**src/rtl/uart_tx_arbiter.sv**
```systemverilog
// uart_tx_arbiter: shares one UART transmitter between N_REQ byte sources.
// Round-robin grant, one-byte holding register, registered outputs.
// Optional macro ARB_PKT_LOCK_EN: hold the grant for a whole packet
// (up to the req_last byte) with a mid-packet idle timeout of TMO cycles.
// Without it every byte re-arbitrates, interleaving sources byte by byte.
module uart_tx_arbiter #(
    parameter int          N_REQ = 3,
    parameter int          DW    = 8,
    parameter logic [15:0] TMO   = 16'd1000
) (
    input  logic                clk,
    input  logic                rst,
    input  logic [N_REQ-1:0]    req_vld,
    input  logic [N_REQ*DW-1:0] req_data,
    input  logic [N_REQ-1:0]    req_last,
    output logic [N_REQ-1:0]    req_rdy,
    output logic                vld_tx,
    output logic [DW-1:0]       d_tx,
    input  logic                rdy_tx,
    output logic [N_REQ-1:0]    gnt,
    output logic                busy
);

    localparam int PW = $clog2(N_REQ);

    typedef enum logic [1:0] {IDLE, LOAD, SEND} state_t;

    state_t        state;
    logic [PW-1:0] ptr;
    logic [PW-1:0] gidx;
    logic          pick_vld;
    logic [PW-1:0] pick_idx;
    logic [DW-1:0] sel_data;

`ifdef ARB_PKT_LOCK_EN
    logic [15:0]   cnt;
    logic          hold_last;
`else
    // req_last and TMO have no function when packets are not locked
    logic          unused_cfg;
    assign unused_cfg = ^{req_last, TMO};
`endif

    // Round-robin search: first requester above ptr, wrapping modulo N_REQ
    always_comb begin
        int idx;
        pick_vld = 1'b0;
        pick_idx = '0;
        idx      = 0;
        for (int k = 1; k <= N_REQ; k++) begin
            idx = (int'(ptr) + k) % N_REQ;
            if (!pick_vld && req_vld[idx]) begin
                pick_vld = 1'b1;
                pick_idx = PW'(idx);
            end
        end
    end

    // Byte offered by the current owner
    always_comb begin
        sel_data = req_data[int'(gidx)*DW +: DW];
    end

    // Arbitration FSM; all outputs are registered alongside the state
    always_ff @(posedge clk or posedge rst) begin
        if (rst) begin
            state     <= IDLE;
            gnt       <= '0;
            req_rdy   <= '0;
            vld_tx    <= 1'b0;
            d_tx      <= '0;
            busy      <= 1'b0;
            ptr       <= PW'(N_REQ - 1);
            gidx      <= '0;
`ifdef ARB_PKT_LOCK_EN
            cnt       <= '0;
            hold_last <= 1'b0;
`endif
        end else begin
            case (state)
                IDLE: begin
                    if (pick_vld) begin
                        gnt     <= N_REQ'(1) << pick_idx;
                        req_rdy <= N_REQ'(1) << pick_idx;
                        gidx    <= pick_idx;
                        busy    <= 1'b1;
                        state   <= LOAD;
`ifdef ARB_PKT_LOCK_EN
                        cnt     <= '0;
`endif
                    end
                end
                LOAD: begin
                    if (req_vld[gidx]) begin
                        d_tx      <= sel_data;
                        req_rdy   <= '0;
                        vld_tx    <= 1'b1;
                        state     <= SEND;
`ifdef ARB_PKT_LOCK_EN
                        hold_last <= req_last[gidx];
                    end else if (TMO != 16'd0 && cnt == TMO - 16'd1) begin
                        // owner went quiet mid-packet: force release
                        gnt     <= '0;
                        req_rdy <= '0;
                        busy    <= 1'b0;
                        ptr     <= gidx;
                        state   <= IDLE;
                    end else begin
                        cnt <= cnt + 16'd1;
`endif
                    end
                end
                SEND: begin
                    if (rdy_tx) begin
                        vld_tx <= 1'b0;
`ifdef ARB_PKT_LOCK_EN
                        if (hold_last) begin
                            gnt     <= '0;
                            busy    <= 1'b0;
                            ptr     <= gidx;
                            state   <= IDLE;
                        end else begin
                            cnt     <= '0;
                            req_rdy <= gnt;
                            state   <= LOAD;
                        end
`else
                        gnt   <= '0;
                        busy  <= 1'b0;
                        ptr   <= gidx;
                        state <= IDLE;
`endif
                    end
                end
                default: begin
                    state   <= IDLE;
                    gnt     <= '0;
                    req_rdy <= '0;
                    vld_tx  <= 1'b0;
                    busy    <= 1'b0;
                end
            endcase
        end
    end

endmodule

```
**config.mk**
```make
export PLATFORM = asap7
export DESIGN_NAME = uart_tx_arbiter
export DESIGN_NICKNAME = d
export VERILOG_FILES = /design/src/rtl/uart_tx_arbiter.sv
export SDC_FILE = /design/constraint.sdc
export NUM_CORES = 1
export LEC_CHECK = 0
export BUFFER_PORTS_ARGS = -buffer_cell BUFx4_ASAP7_75t_R
export CORE_MARGIN = 3
export CORE_UTILIZATION = 50
export CORNER = TC
export CTS_BUF_LIST = BUFx8_ASAP7_75t_R
export DETAILED_ROUTE_END_ITERATION = 6
export PLACE_DENSITY = 0.79
export SLEW_MARGIN = 20
export SYNTH_ARGS = -nofsm -noshare
export SYNTH_HDL_FRONTEND = slang
export SYNTH_SLANG_ARGS = --single-unit
```
**constraint.sdc**
```tcl
# times in ps, capacitances in fF
create_clock -name clk -period 580 [get_ports clk]
set_input_delay 0 -clock clk [delete_from_list [all_inputs] [get_ports clk]]
set_output_delay 0 -clock clk [all_outputs]
set_load 0.5 [all_outputs]
```
## After elaboration in Yosys (flattened, before gate mapping)

Index checks and enable logic that the tools add are counted.

- $add $sub $neg: 3
- Div/mod/pow operators: 3
- Magnitude comparators: 4
- Equal/unequal tests: 5
- Shift operators: 2
- Mux-type cells: 31
- Bitwise operators: 3
- Reductions and logical operators: 12

Operators by type and width:

| kind | number |
|---|---|
| $lt A32 B4 Y1 const B | 3 |
| $mod A32 B3 Y32 const B | 3 |
| $shiftx A24 B6 Y8 | 1 |
| $pmux W3 S3 | 2 |
| $mux W1 | 13 |
| $mux W2 | 6 |
| $reduce_and A3 Y1 | 4 |
| $mux W3 | 3 |
| $bmux W1 S2 | 4 |
| $add A2 B2 Y3 const B | 2 |
| $ne A2 B2 Y1 const B | 3 |
| $pmux W1 S3 | 2 |
| $pmux W2 S3 | 1 |
| $reduce_and A2 Y1 | 3 |
| $add A2 B1 Y3 const B | 1 |
| $lt A2 B3 Y1 const B | 1 |
| $not A1 Y1 | 3 |
| $shl A1 B2 Y3 const A | 1 |
| $eq A2 B1 Y1 const B | 1 |
| $eq A2 B2 Y1 const B | 1 |
| $logic_and A1 B1 Y1 | 2 |
| $logic_not A1 Y1 | 2 |
| $logic_not A2 Y1 | 1 |

- Register bits after elaboration: 22
- Input port bits: 33
- Output and inout port bits: 16
- Word-level logic and storage cells: 71

## Depth between registers and ports, before layout

Gate-level depths: netlist of run 1.

- Depth in word-level cells: 15
- Gate-level depth with buffers: 5
- Gate-level depth less buffers: 4

## Least setup slack after synthesis of run 1

OpenSTA, ideal clock, no wires.

- Path type: flip-flop to flip-flop
- Start: register gidx[1]
- End: register d_tx[0]
- Setup time: 18.9 ps
- Arrival: 200.4 ps
- Required time: 561.1 ps
- Slack: 360.7 ps
- Stages on the path, launching flop included: 6
- Path buffers: 2
- Clock period less this slack: 219.3 ps
- Path through: DFFASRHQNx1 > BUFx3 > AO21x1 > BUFx6f > NAND3x2 > OA21x2

- Cells in the longest elaborated chain, start to end: 3
- Elaborated cells between the ends (all ways): 4
- Classes of those cells: 1 x shift; 2 x mux; 1 x reduce/logical

Ends and longest elaborated chain:

| element | line | RTL |
|---|---|---|
| start: declaration | 30 | `logic [PW-1:0] gidx;` |
| start signal: assignment | 85 | `gidx <= pick_idx;` |
| branches (longest 3 deep; another with $shiftx A24 B6 Y8) | n/a |  |
| end signal: assignment | 95 | `d_tx <= sel_data;` |
| end: declaration | 18 | `output logic [DW-1:0] d_tx,` |

Parallel ways; which one is timed is not known. The select of a mux whose other input is x is not followed.
A chain may end at the register's enable or synchronous reset.

## Worst setup path in the final report of run 1

- Start: register gidx[1]
- End: register vld_tx

- Cells in the longest elaborated chain, start to end: 4

Ends and longest elaborated chain:

| element | line | RTL |
|---|---|---|
| $bmux W1 S2 | 94 | `if (req_vld[gidx]) begin` |
| $mux W1 (not written as such) | 94 |  |
| $ne A2 B2 Y1 (no source line) | n/a |  |
| $reduce_and A3 Y1 (no source line) | n/a |  |
| end signal: assignment | 97 | `vld_tx <= 1'b1;` |
| end signal: assignment | 115 | `vld_tx <= 1'b0;` |
| end signal: assignment | 139 | `vld_tx <= 1'b0;` |
| end: declaration | 17 | `output logic vld_tx,` |

Every way passes these cells. The select of a mux whose other input is x is not followed.

==> impl.org, run 1 <==
** Power and ir drop
- Worst ir drop on vdd :: 3.01 mV
- Total design power :: about 0.3 mW
- Leak pwr :: between 15 and 20 nW
- Power spread over the standard cell area amounts to 11000 nW/um^2.

** STA
- Final number of hold-violating endpoints :: 0
- Hold slack :: 2.76 ps
- Subtracting the final worst setup slack from the clock period gives 289 ps.
- Setup violations remaining at the end of the flow were counted as 0.
- Fin. max-slew vios :: 0
- Unrepaired setup endpoints after global routing :: no
- At the pin with the least slew margin, the transition time is about 180 ps.
- Adding up every negative setup slack in the final design gives 0 ps.
- In the finished design, the share of the clock period the worst path needs comes to 49.8%.
- Max_slew headroom :: 42.9%
- For the final database, setup skew stands at 1.92 ps.
- Final critical-path setup slack :: 291 ps
- F_max :: ~3500 MHz

** Placed design
- Timing analysis after detailed placement gives a worst setup slack of 296 ps.
- Final estimated routing congestion in global placement :: 0.486
- The HPWL after detailed placement is 415 um.
- During placement, the flow inserted port buffers numbering between 40 and 50.
- # placed instances :: 243

** Worst setup path
- STA classifies the critical path endpoint as a register.
- STA classifies the critical path startpoint as a register.
- Cells along the critical path :: INVx2, AO211x2, AND3x1, OR2x2
- Type of the worst setup path :: register to register
- Data on the critical path is required at its endpoint by 609 ps.
- Biggest fanout along the worst timing path :: 13
- For this run, the slowest stage of the critical path takes approximately 93 ps.
- Worst EP arrival :: 318 ps
- The worst register-to-register path has a setup slack of 291 ps.
- The slowest stage of the critical path is the DFFASRHQNx1 cell.

** Yosys
- In this run the cell area of the synthesized design comes to 20.6 sq um.
- The number of different library cells used by synthesis comes to 29.
- Cells after synthesis :: 140
- Count of state elements after synthesis :: 22
- Sequential cells were found to cover 40.5% of the synthesized design area.
- Yosys warns :: 1
- Each instance of the synthesized netlist takes up on average about 0.15 sq um.

** Clock network
- Once the clock tree was built, the setup fixing pass inserted 0 buffers.
- At the later pin of the worst-skew pair, clock insertion delay measures 45 ps.
- Clock tree root driver cell :: BUFx8
- Post-CTS repair changed the size of 0 cells.
- H-tree depth :: 1
- Number of clock sinks seen by CTS :: 22
- TritonCTS clock tree :: built
- Clock buffer count from CTS :: 3
- Clk buf depth :: 2
- Clock transition time at the flip-flop clock pins of the worst setup and hold paths :: 15 ps

** Detailed routing
- Number of DRC markers after the initial detailed-route iteration :: 28
- Overall routed net length :: 489 um
- Routed wire length on M3 :: 210 um
- Length of the first detailed-routing pass in iterations :: 4
- Antenna viol nets, final :: 0
- In the detailed route, the total length drawn on M4 is 86 um.
- Total routed wire length on the M2 layer :: ~140 um
- Across all layers, the routed design uses 1518 vias.
- After detailed routing, the number of remaining DRC violations is 0.
- Routed via count divided by cell count :: 6.12
- Post-detailed-route wirelength per cell :: 1.97 um

** Floorplanning
- Once the floorplan was initialized, standard cells occupied 54.4% of the core.
- DIE AREA :: 154 sq um
- The die is 12.4 um tall.
- Core Region :: 37.8 sq um
- The floorplan has 22 rows.
- Horizontal extent of the die :: 12.4 um
- # IOs :: 49

** Global routing
- Global routing consumed, over all layers together, 3.88% of the routing resources.
- Global route overflow :: 0
- The number of global-route vias before repair came to 1541.
- Global-route wire length before repair :: 752 um
- Largest net degree at the start of global routing :: 23

** Run status
- Run status :: completed

** Min path
- Class of the tightest hold or removal check :: input port to register

** Run
- Max Cap Viol :: 0

** Final layout
- Final non-filler cell total :: around 250
- From synthesis to final layout, the design area changed by 32.0%.
- N_diodes :: 0
- Share of post-route cells with drive strength above 1 :: 47.1%
- For this run, the post-layout net count is roughly 240.
[worst paths after layout]
check | start | to | cells after the start
setup reg to reg | gidx[1] | vld_tx | 4
setup / recovery | gidx[1] | vld_tx | 4
hold / removal | req_vld[2] | gnt[0] | 3
max in group asynchronous | rst | ptr[1] | 2
min in group asynchronous | rst | state[1] | 2
hold reg to reg | gnt[0] | gnt[0] | 2
[stage by stage]
step / utilization, % / area (sq um)
floorplan: - / 21.5
global placement: 70.0 / 26.5
detailed placement: 70.0 / 26.5
CTS: 71.8 / 27.2
global route: 71.8 / 27.2
finish: 71.8 / 27.2
[critical path, delay by kind of cell, from the launching register on]
family	cells	cell delay (ps)
flops	1	93
buf+inv	1	47
compound gates	1	70
simple gates	2	59
[registers in the layout (all words and copies together), names as in the netlist]
register	cells
req_rdy	3
busy	1
d_tx	8
ptr	2
state	2
vld_tx	1
gidx	2
gnt	3
[cell type report]
class                      instances  area [sq um]
fill                             188          10.7
multi-input combinational         85          10.2
sequential                        22          8.34
timing repair buffer              47          4.74
tap                               44          1.28
inverter                          25          1.12
tie                               22         0.962
clock buffer                       3         0.525
[placed cells by master (no fill, tap or decap)]
| cell type | Yosys | final |
|---|---|---|
| AND2x4 | 2 | 2 |
| AO211x2 | 1 | 1 |
| AO22x1 | 8 | 8 |
| AOI211x1 | 1 | 1 |
| AO21x1 | 15 | 15 |
| AND3x1 | 1 | 1 |
| BUFx8 | 0 | 3 |
| OA31x2 | 1 | 1 |
| NAND2x1 | 4 | 4 |
| NAND3x1 | 1 | 1 |
| OR3x1 | 4 | 4 |
| BUFx4 | 0 | 45 |
| AO31x2 | 8 | 8 |
| INVx1 | 23 | 23 |
| NAND3x2 | 1 | 1 |
| NOR2x1 | 2 | 2 |
| OA21x2 | 15 | 15 |
| DFFASRHQNx1 | 22 | 22 |
| OAI22x1 | 1 | 1 |
| AND2x2 | 11 | 11 |
| AND4x1 | 1 | 1 |
| OR2x2 | 1 | 1 |
| TIEHIx1 | 1 | 22 |
| INVx2 | 2 | 2 |
| OA211x2 | 3 | 3 |
| AO21x2 | 1 | 1 |
| BUFx2 | 2 | 2 |
| AO32x1 | 3 | 3 |
[synthesized netlist by cell type]
library cell / n / area [sq um]
BUFx3: 2 / 0.175
AO21x2: 1 / 0.102
OA31x2: 1 / 0.219
AND3x1: 1 / 0.0875
OR2x2: 1 / 0.0875
AND2x2: 11 / 0.962
OA21x2: 15 / 1.53
INVx2: 2 / 0.117
NAND3x1: 1 / 0.160
NAND2x1: 4 / 0.350
AO22x1: 8 / 1.05
INVx1: 23 / 1.01
AND4x1: 1 / 0.102
BUFx12f: 1 / 0.262
AO32x1: 3 / 0.350
OA211x2: 3 / 0.350
NAND3x2: 1 / 0.292
AO211x2: 1 / 0.233
DFFASRHQNx1: 22 / 8.34
BUFx6f: 2 / 0.292
OR3x1: 4 / 0.350
TIEHIx1: 1 / 0.0437
AO21x1: 15 / 1.31
AOI211x1: 1 / 0.175
OAI22x1: 1 / 0.146
NOR2x1: 2 / 0.175
AND2x4: 2 / 0.292
BUFx2: 2 / 0.146
AO31x2: 8 / 1.87
[timing repair]
item                                    CTS  global route
endpoints found under the setup margin    0             0
hold buffers                              2             0
hold endpoints to repair                  3             0
[where the power goes]
| part | internal, mW | switching [mW] |
|---|---|---|
| Combinational | 0.0992 | 0.0756 |
| Sequential | 0.0770 | 0.0172 |
| Clock | 0.0177 | 0.0128 |
| Total | 0.194 | 0.106 |
[per-layer routing]
metal / part of all wire (%) / vias to the layer above / track usage, %
M1: - / 587 / -
M2: 29 / 790 / 6.64
M3: 43 / 104 / 7.07
M4: 18 / 35 / 3.45
M5: 9.8 / 2 / 2.10
M6: 0 / 0 / 0
M7: 0 / - / 0
[logic make-up after synthesis]
group	Yosys count	share of synthesized area [%]
AOI/OAI and AO/OA	57	35.6
buffers and inverters	32	9.71
DFF	22	40.5
other	1	0.213
and+or+nand+nor	28	13.9
Note: power is estimated with default switching activity, not from simulation.
==> run 2: changes to the inputs <==
==> constraint.sdc (replaced) <==
# times in ps, capacitances in fF
create_clock -name clk -period 280 [get_ports clk]
set_input_delay 0 -clock clk [delete_from_list [all_inputs] [get_ports clk]]
set_output_delay 0 -clock clk [all_outputs]
set_load 0.5 [all_outputs]
==> impl.org, run 2 (synthesis results as in run 1) <==
** Run status
- The flow ran to the end, and the final reports show no timing, DRC or antenna violations.

** Worst setup path
- Data arrives at the worst endpoint at 272 ps.
- Along the worst path, the maximum fanout reaches 9.
- Required time of the worst setup path :: slightly above 300 ps
- Delay contributed by the slowest stage of the critical path :: 68 ps
- Slowest cell on the critical path :: DFFASRHQNx1
- For flop-to-flop paths, the worst setup slack is 36 ps.
- Critical R2R Capture :: d_tx[6]
- Walking the worst path, the cells encountered are BUFx3, AO21x1, BUFx3, AO31x2, OA21x2.
- R2R depth :: 5
- Type of the worst setup path :: register to register
- STA classifies the critical path startpoint as a register.
- The startpoint identified for the worst register-to-register timing path is gidx[0].
- Capturing element type of the critical path :: register
- By instance count, the cell type seen most on the critical path is BUFx3.

** Floorplanning
- # IOs :: 49
- The floorplan step set the die height to between 10 and 15 um.
- The die covers roughly 150 sq um.
- Horizontal extent of the die :: 12.4 um
- Number of standard-cell rows in the floorplan :: 22
- After floorplanning, the core was sized to cover approximately 38 sq um.
- Initial standard-cell utilization of the core :: between 50% and 60%

** Final layout
- The post-route netlist has about half of its cells at a drive strength greater than 1.
- Commonest cells after routing, fill and taps aside :: BUFx4 (45), INVx1 (23), DFFASRHQNx1 (22), TIEHIx1 (22)
- N_diodes :: 0
- Utilization after layout :: 73.6%
- Most common cell after layout, fill and taps aside :: BUFx4
- The register with the most flip-flops in the layout has 8 of them.
- Largest Register :: d_tx
- The finished layout holds 255 standard cells, fillers aside.
- In the final layout, the registers with the most flip-flops are d_tx: 8 flops, gnt: 3 flops, req_rdy: 3 flops.
- Number of nets in the finished design :: 245
- Compared with the post-synthesis result, the final layout area differs by 35.4%.

** Global routing
- The first global-routing pass estimated 779 um of wire.
- Tot GR Track Use :: approximately 4%
- M2 is the most crowded layer.
- In the global route stage, M2 resource usage came out at 7.36%.
- In the global route stage, M3 resource usage came out at just under 7%.
- M4 Use GR :: 3.32%
- Entering global routing, the biggest net connects 13 pins.
- The number of global-route vias before repair came to 1575.
- The total overflow left after global routing is 0.

** Clock network
- In this run the number of H-tree levels came out at 1.
- The clock drives 22 sinks.
- Clock-pin slew was measured on the worst setup and hold paths at 16 ps.
- Clk buf depth :: 2
- After clock tree synthesis, the setup repair step added 0 buffers.
- Clock tree root driver cell :: BUFx8
- TritonCTS built the clock tree.
- Clock latency on the worst-skew pair :: 45 ps
- TritonCTS created 3 clock buffers.

** STA
- The final number of max-transition violations came to 0.
- Final Cycle Share :: 87.2%
- At the pin with the least slew margin, the transition time is 106 ps.
- The worst path in the final design needs a cycle of 244 ps, including I/O delays and setup.
- Static timing analysis puts the maximum clock frequency at 4100 MHz.
- Sum of negative setup slack :: 0 ps
- Setup-violating endpoint count in the final report :: 0
- The count of final hold-check violations came to 0.
- Unrepaired setup endpoints after global routing :: no
- Max_slew headroom :: 66.8%
- Across the routed clock network, the largest skew measured is 1.86 ps.

** Run
- Across the run, the number of max-cap violations was 0.

** Detailed routing
- Vias after detailed routing :: 1510
- Overall routed net length :: 493 um
- The detailed router finished its first iteration with 39 violations.
- Antenna viol nets, final :: 0
- Length of the first detailed-routing pass in iterations :: 4
- For this run, design rule violations remaining after detail routing come to 0.
- After detailed routing, the number of vias per cell comes to 5.92.
- Post-detailed-route wirelength per cell :: 1.93 um

** Placed design
- Detailed placement ended at an HPWL of 419 um.
- Port buffering added 45 buffers.
- # placed instances :: around 250
- At the end of routability-driven placement, the weighted congestion stood at slightly below 0.5.

** Power and ir drop
- In this run the static leakage power is 19.4 nW.
- Power spread over the standard cell area amounts to 23200 nW/um^2.
- Across the VDD grid, the largest voltage drop is 7.87 mV.

** Min path
- Class of the tightest hold or removal check :: input port to asynchronous set/reset pin
[run 2: cell count changes in the layout (fill, tap and decap cells not counted), sizes merged]
cell,change
BUF,+7
[run 2: final cells by class]
cell class,instances,area [sq um]
Tap cell,44,1.28
Inverter,25,1.12
Tie cell,22,0.962
Fill cell,187,10.0
Timing Repair Buffer,53,5.25
Sequential cell,22,8.34
Clock buffer,4,0.700
Multi-Input combinational cell,85,10.2
[run 2: where the power goes]
part	internal [mW]	switching, mW	total, mW	leakage [nW]
Combinational	0.214	0.165	0.379	14.6
Clock	0.0484	0.0285	0.0769	0.955
Sequential	0.159	0.0299	0.189	3.83
Total	0.422	0.223	0.645	19.4
[run 2: timing repair]
item | CTS | global route
gates resized for setup | 0 | 0
hold buffers | 3 | 0
hold endpoints to repair | 13 | 0
[run 2: how the worst max path moves through the flow]
stage | from | endpoint | slack (ps) | cells after the start
floorplan | gidx[1] | d_tx[0] | 61 | 5
global placement | gidx[0] | d_tx[5] | 45 | 5
detailed placement | gidx[0] | d_tx[5] | 43 | 5
CTS | gidx[0] | d_tx[6] | 38 | 5
global route | gidx[0] | d_tx[4] | 31 | 5
finish | gidx[0] | d_tx[6] | 36 | 5
[run 2: layer usage]
metal | wire length (um) | vias up | share of wire [%]
M1 | - | 600 | -
M7 | 0 | - | 0
M2 | 160 | 793 | 32
M3 | 203 | 86 | 41
M5 | 49 | 0 | 9.9
M4 | 79 | 31 | 16
M6 | 0 | 0 | 0
[run 2: per-stage QoR]
stage	power [mW]	instance area (sq um)	hold WS [ps]	setup WS [ps]
floorplan	0.490	21.5	10.1	60.7
global placement	0.565	26.9	34.4	44.6
detailed placement	0.571	26.9	34.7	43.0
CTS	0.649	27.8	2.13	37.9
global route	0.672	27.8	3.79	30.9
finish	0.645	27.8	0.849	36.0
[run 2: worst max-delay path: cells and delay by family, from the launching register on]
kind | cells | cell delay [ps]
buffers and inverters | 2 | 70
AO/OA/AOI/OAI | 3 | 87
flip-flops | 1 | 68
==> run 3: changes to the inputs <==
--- a/config.mk
+++ b/config.mk
@@ -5,13 +5,15 @@
 export SDC_FILE = /design/constraint.sdc
 export NUM_CORES = 1
 export LEC_CHECK = 0
-export BUFFER_PORTS_ARGS = -buffer_cell BUFx4_ASAP7_75t_R
+export CELL_PAD_IN_SITES_DETAIL_PLACEMENT = 1
+export CELL_PAD_IN_SITES_GLOBAL_PLACEMENT = 1
 export CORE_MARGIN = 3
 export CORE_UTILIZATION = 50
 export CORNER = TC
 export CTS_BUF_LIST = BUFx8_ASAP7_75t_R
 export DETAILED_ROUTE_END_ITERATION = 6
-export PLACE_DENSITY = 0.79
+export DONT_BUFFER_PORTS = 1
+export PLACE_DENSITY = 0.83
 export SLEW_MARGIN = 20
 export SYNTH_ARGS = -nofsm -noshare
 export SYNTH_HDL_FRONTEND = slang
==> impl.org, run 3 (synthesis results as in run 1) <==
** Min path
- Hold Path Origin :: req_vld[2]
- Class of the tightest hold or removal check :: input port to register

** Placed design
- The congestion estimate from routability-driven global placement came to roughly 0.48.
- Half-perimeter wire length after placement :: between 400 and 500 um
- During placement, the flow inserted port buffers numbering 0.

** Floorplanning
- For this configuration, the core starts out at a cell density of 54.4%.
- Core Region :: 37.8 sq um
- The floorplan has 22 rows.
- Measured along the y axis, the die boundary spans 12.4 um.
- Horizontal extent of the die :: 12.4 um
- The floorplan step defined a die boundary enclosing 154 sq um.
- 49 I/O pins were placed.

** Detailed routing
- Using the TritonRoute via totals, the vias-per-cell ratio works out to 6.44.
- After detailed routing, the average wire length per cell comes to 2.31 um.
- Wires add up to approximately 540 um.
- Summing over every cut layer, the via total after detailed routing is between 1500 and 2000.
- In the routed design, unresolved DRC markers number 0.
- For this block, the initial DRC count from the detailed router was 61.
- The first TritonRoute pass finished after 2 iterations.
- Antenna viol nets, final :: 0

** STA
- Final number of hold-violating endpoints :: 0
- Slew @ Worst Pin :: 80.5 ps
- In this run the tightest slew margin relative to its limit is 74.9%.
- Adding up every negative setup slack in the final design gives 0 ps.
- F_max :: 3990 MHz
- Setup repair after global routing left no endpoint under its margin.
- Fin. max-slew vios :: 0
- Hold slack :: ~1.1 ps
- The smallest clock period supported by the final layout is computed as 250 ps.
- Final Cycle Share :: 89.4%
- Across the routed clock network, the largest skew measured is about 1.6 ps.
- Setup-violating endpoint count in the final report :: 0

** Worst setup path
- Cells along the critical path :: AND2x4, NAND2x1, OA31x2, AO32x1, BUFx2
- By startpoint and endpoint, the worst setup path is classified as register to register.
- The largest single stage delay on the critical path is 89 ps.
- Among all stages on the critical path, the largest delay is contributed by DFFASRHQNx1.
- STA classifies the critical path endpoint as a register.
- Together, buffers and inverters on the worst path number 1.
- Crit-path leading delay family :: flip-flops
- Start of the worst register-to-register path :: state[1]
- Category of the worst setup path launch point :: register
- Launch point of the worst path :: state[1]
- Biggest fanout along the worst timing path :: 10
- Data on the critical path is required at its endpoint by about 310 ps.
- Worst EP arrival :: 278 ps

** Global routing
- Via count of the first global-routing pass :: approximately 1500
- For this run, the total global-route usage over all layers was measured as 4.34%.
- Global routing consumed, on the M2 layer, 7.42% of the routing resources.
- The first global-routing pass estimated 829 um of wire.
- Largest net degree at the start of global routing :: 20
- Global route overflow :: 0
- M4 Use GR :: 3.84%
- M3 Usage GRT :: 8.30%
- Layer with the highest usage :: M3

** Final layout
- Share of post-route cells with drive strength above 1 :: 42.9%
- Commonest cells after routing, fill and taps aside :: BUFx2 (28), INVx1 (23), DFFASRHQNx1 (22), TIEHIx1 (22)
- The filler cells instantiated in the layout total 289.
- The repair_antennas step left the layout with diodes totalling 0.
- The register with the most flip-flops in the layout has 8 of them.
- The largest registers in the layout are d_tx: 8 flops, gnt: 3 flops, req_rdy: 3 flops.
- Area added between synthesis and finish :: 20.6%
- The library cell used most frequently in the layout, excluding fill and tap cells, is BUFx2.
- The net count of the finished layout is roughly 220.
- Area of combinational cells with multiple inputs :: slightly above 10 sq um
- Across the whole layout, storage elements account for roughly 8.3 sq um.
- d_tx holds more flip-flops than any other register.

** Clock network
- Clock tree root driver cell :: BUFx8
- Number of clock sinks seen by CTS :: 22
- Clk buf depth :: 2
- At the later pin of the worst-skew pair, clock insertion delay measures around 45 ps.
- TritonCTS created 3 clock buffers.
- CTS built an H-tree with a depth of 1.
- After clock tree synthesis, the clock-pin slew on the worst setup and hold paths is 15 ps.
- TritonCTS clock tree :: built
- After clock tree synthesis, the setup repair step added 0 buffers.

** Run status
- The run finished with clean final reports.

** Power and ir drop
- Power density of the placed cells :: 23800 nW/um^2
- Across the VDD grid, the largest voltage drop is about 6.6 mV.
- Leak pwr :: between 15 and 20 nW
- After layout, the design draws a total of 0.591 mW.

** Run
- Max Cap Viol :: 0
run 3: cell count changes in the layout (fill, tap and decap cells not counted):
cell | previous run | this run
BUFx8 | 4 | 3
BUFx4 | 45 | 0
BUFx2 | 3 | 28
BUFx3 | 5 | 4
run 3: path summary, 6_finish.rpt:
path                       slack [ps]  cells after the start    endpoint
hold reg to reg                    72                      2        busy
min in group asynchronous           9                      5     gidx[0]
max in group asynchronous         231                      5      gnt[0]
setup / recovery                   30                      5  req_rdy[0]
setup reg to reg                   30                      5  req_rdy[0]
hold / removal                      1                      3  req_rdy[2]
run 3: metrics by stage:
step / cell area (sq um) / setup slack [ps] / instances / utilization, %
CTS: 24.8 / 34.3 / 233 / 65.6
detailed placement: 22.2 / 43.2 / 202 / 58.8
floorplan: 21.5 / 60.7 / 161 / -
global route: 24.8 / 21.9 / 233 / 65.6
finish: 24.8 / 29.7 / 233 / 65.6
global placement: 22.2 / 45.7 / 202 / 58.8
run 3: power by group:
part | total (mW) | switching (mW) | internal [mW]
clock | 0.0632 | 0.0266 | 0.0366
sequential | 0.190 | 0.0301 | 0.160
combinational | 0.339 | 0.163 | 0.176
total | 0.591 | 0.219 | 0.372
run 3: worst min-delay path: cells and delay by family:
kind	cells	cell delay, ps
compound gates	3	59
run 3: layout make-up:
cell class / count / share of cell area, %
multi-input cells: 85 / 41.1
flip-flops and latches: 22 / 33.6
repair buffers: 32 / 9.64
well taps: 44 / 5.17
inverters: 25 / 4.52
tie cells: 22 / 3.88
clock buffers: 3 / 2.12
run 3: repair_timing:
| item | in CTS | in global routing |
|---|---|---|
| hold endpoints to repair | 37 | 0 |
| endpoints found under the setup margin | 0 | 0 |
| resized for setup | 0 | 0 |
| hold buffers | 28 | 0 |
run 3: per-layer routing:
metal,wire [um],up-vias
M1,-,557
M2,164,818
M3,240,93
M4,94,33
M5,39,0
M6,0,0
M7,0,-
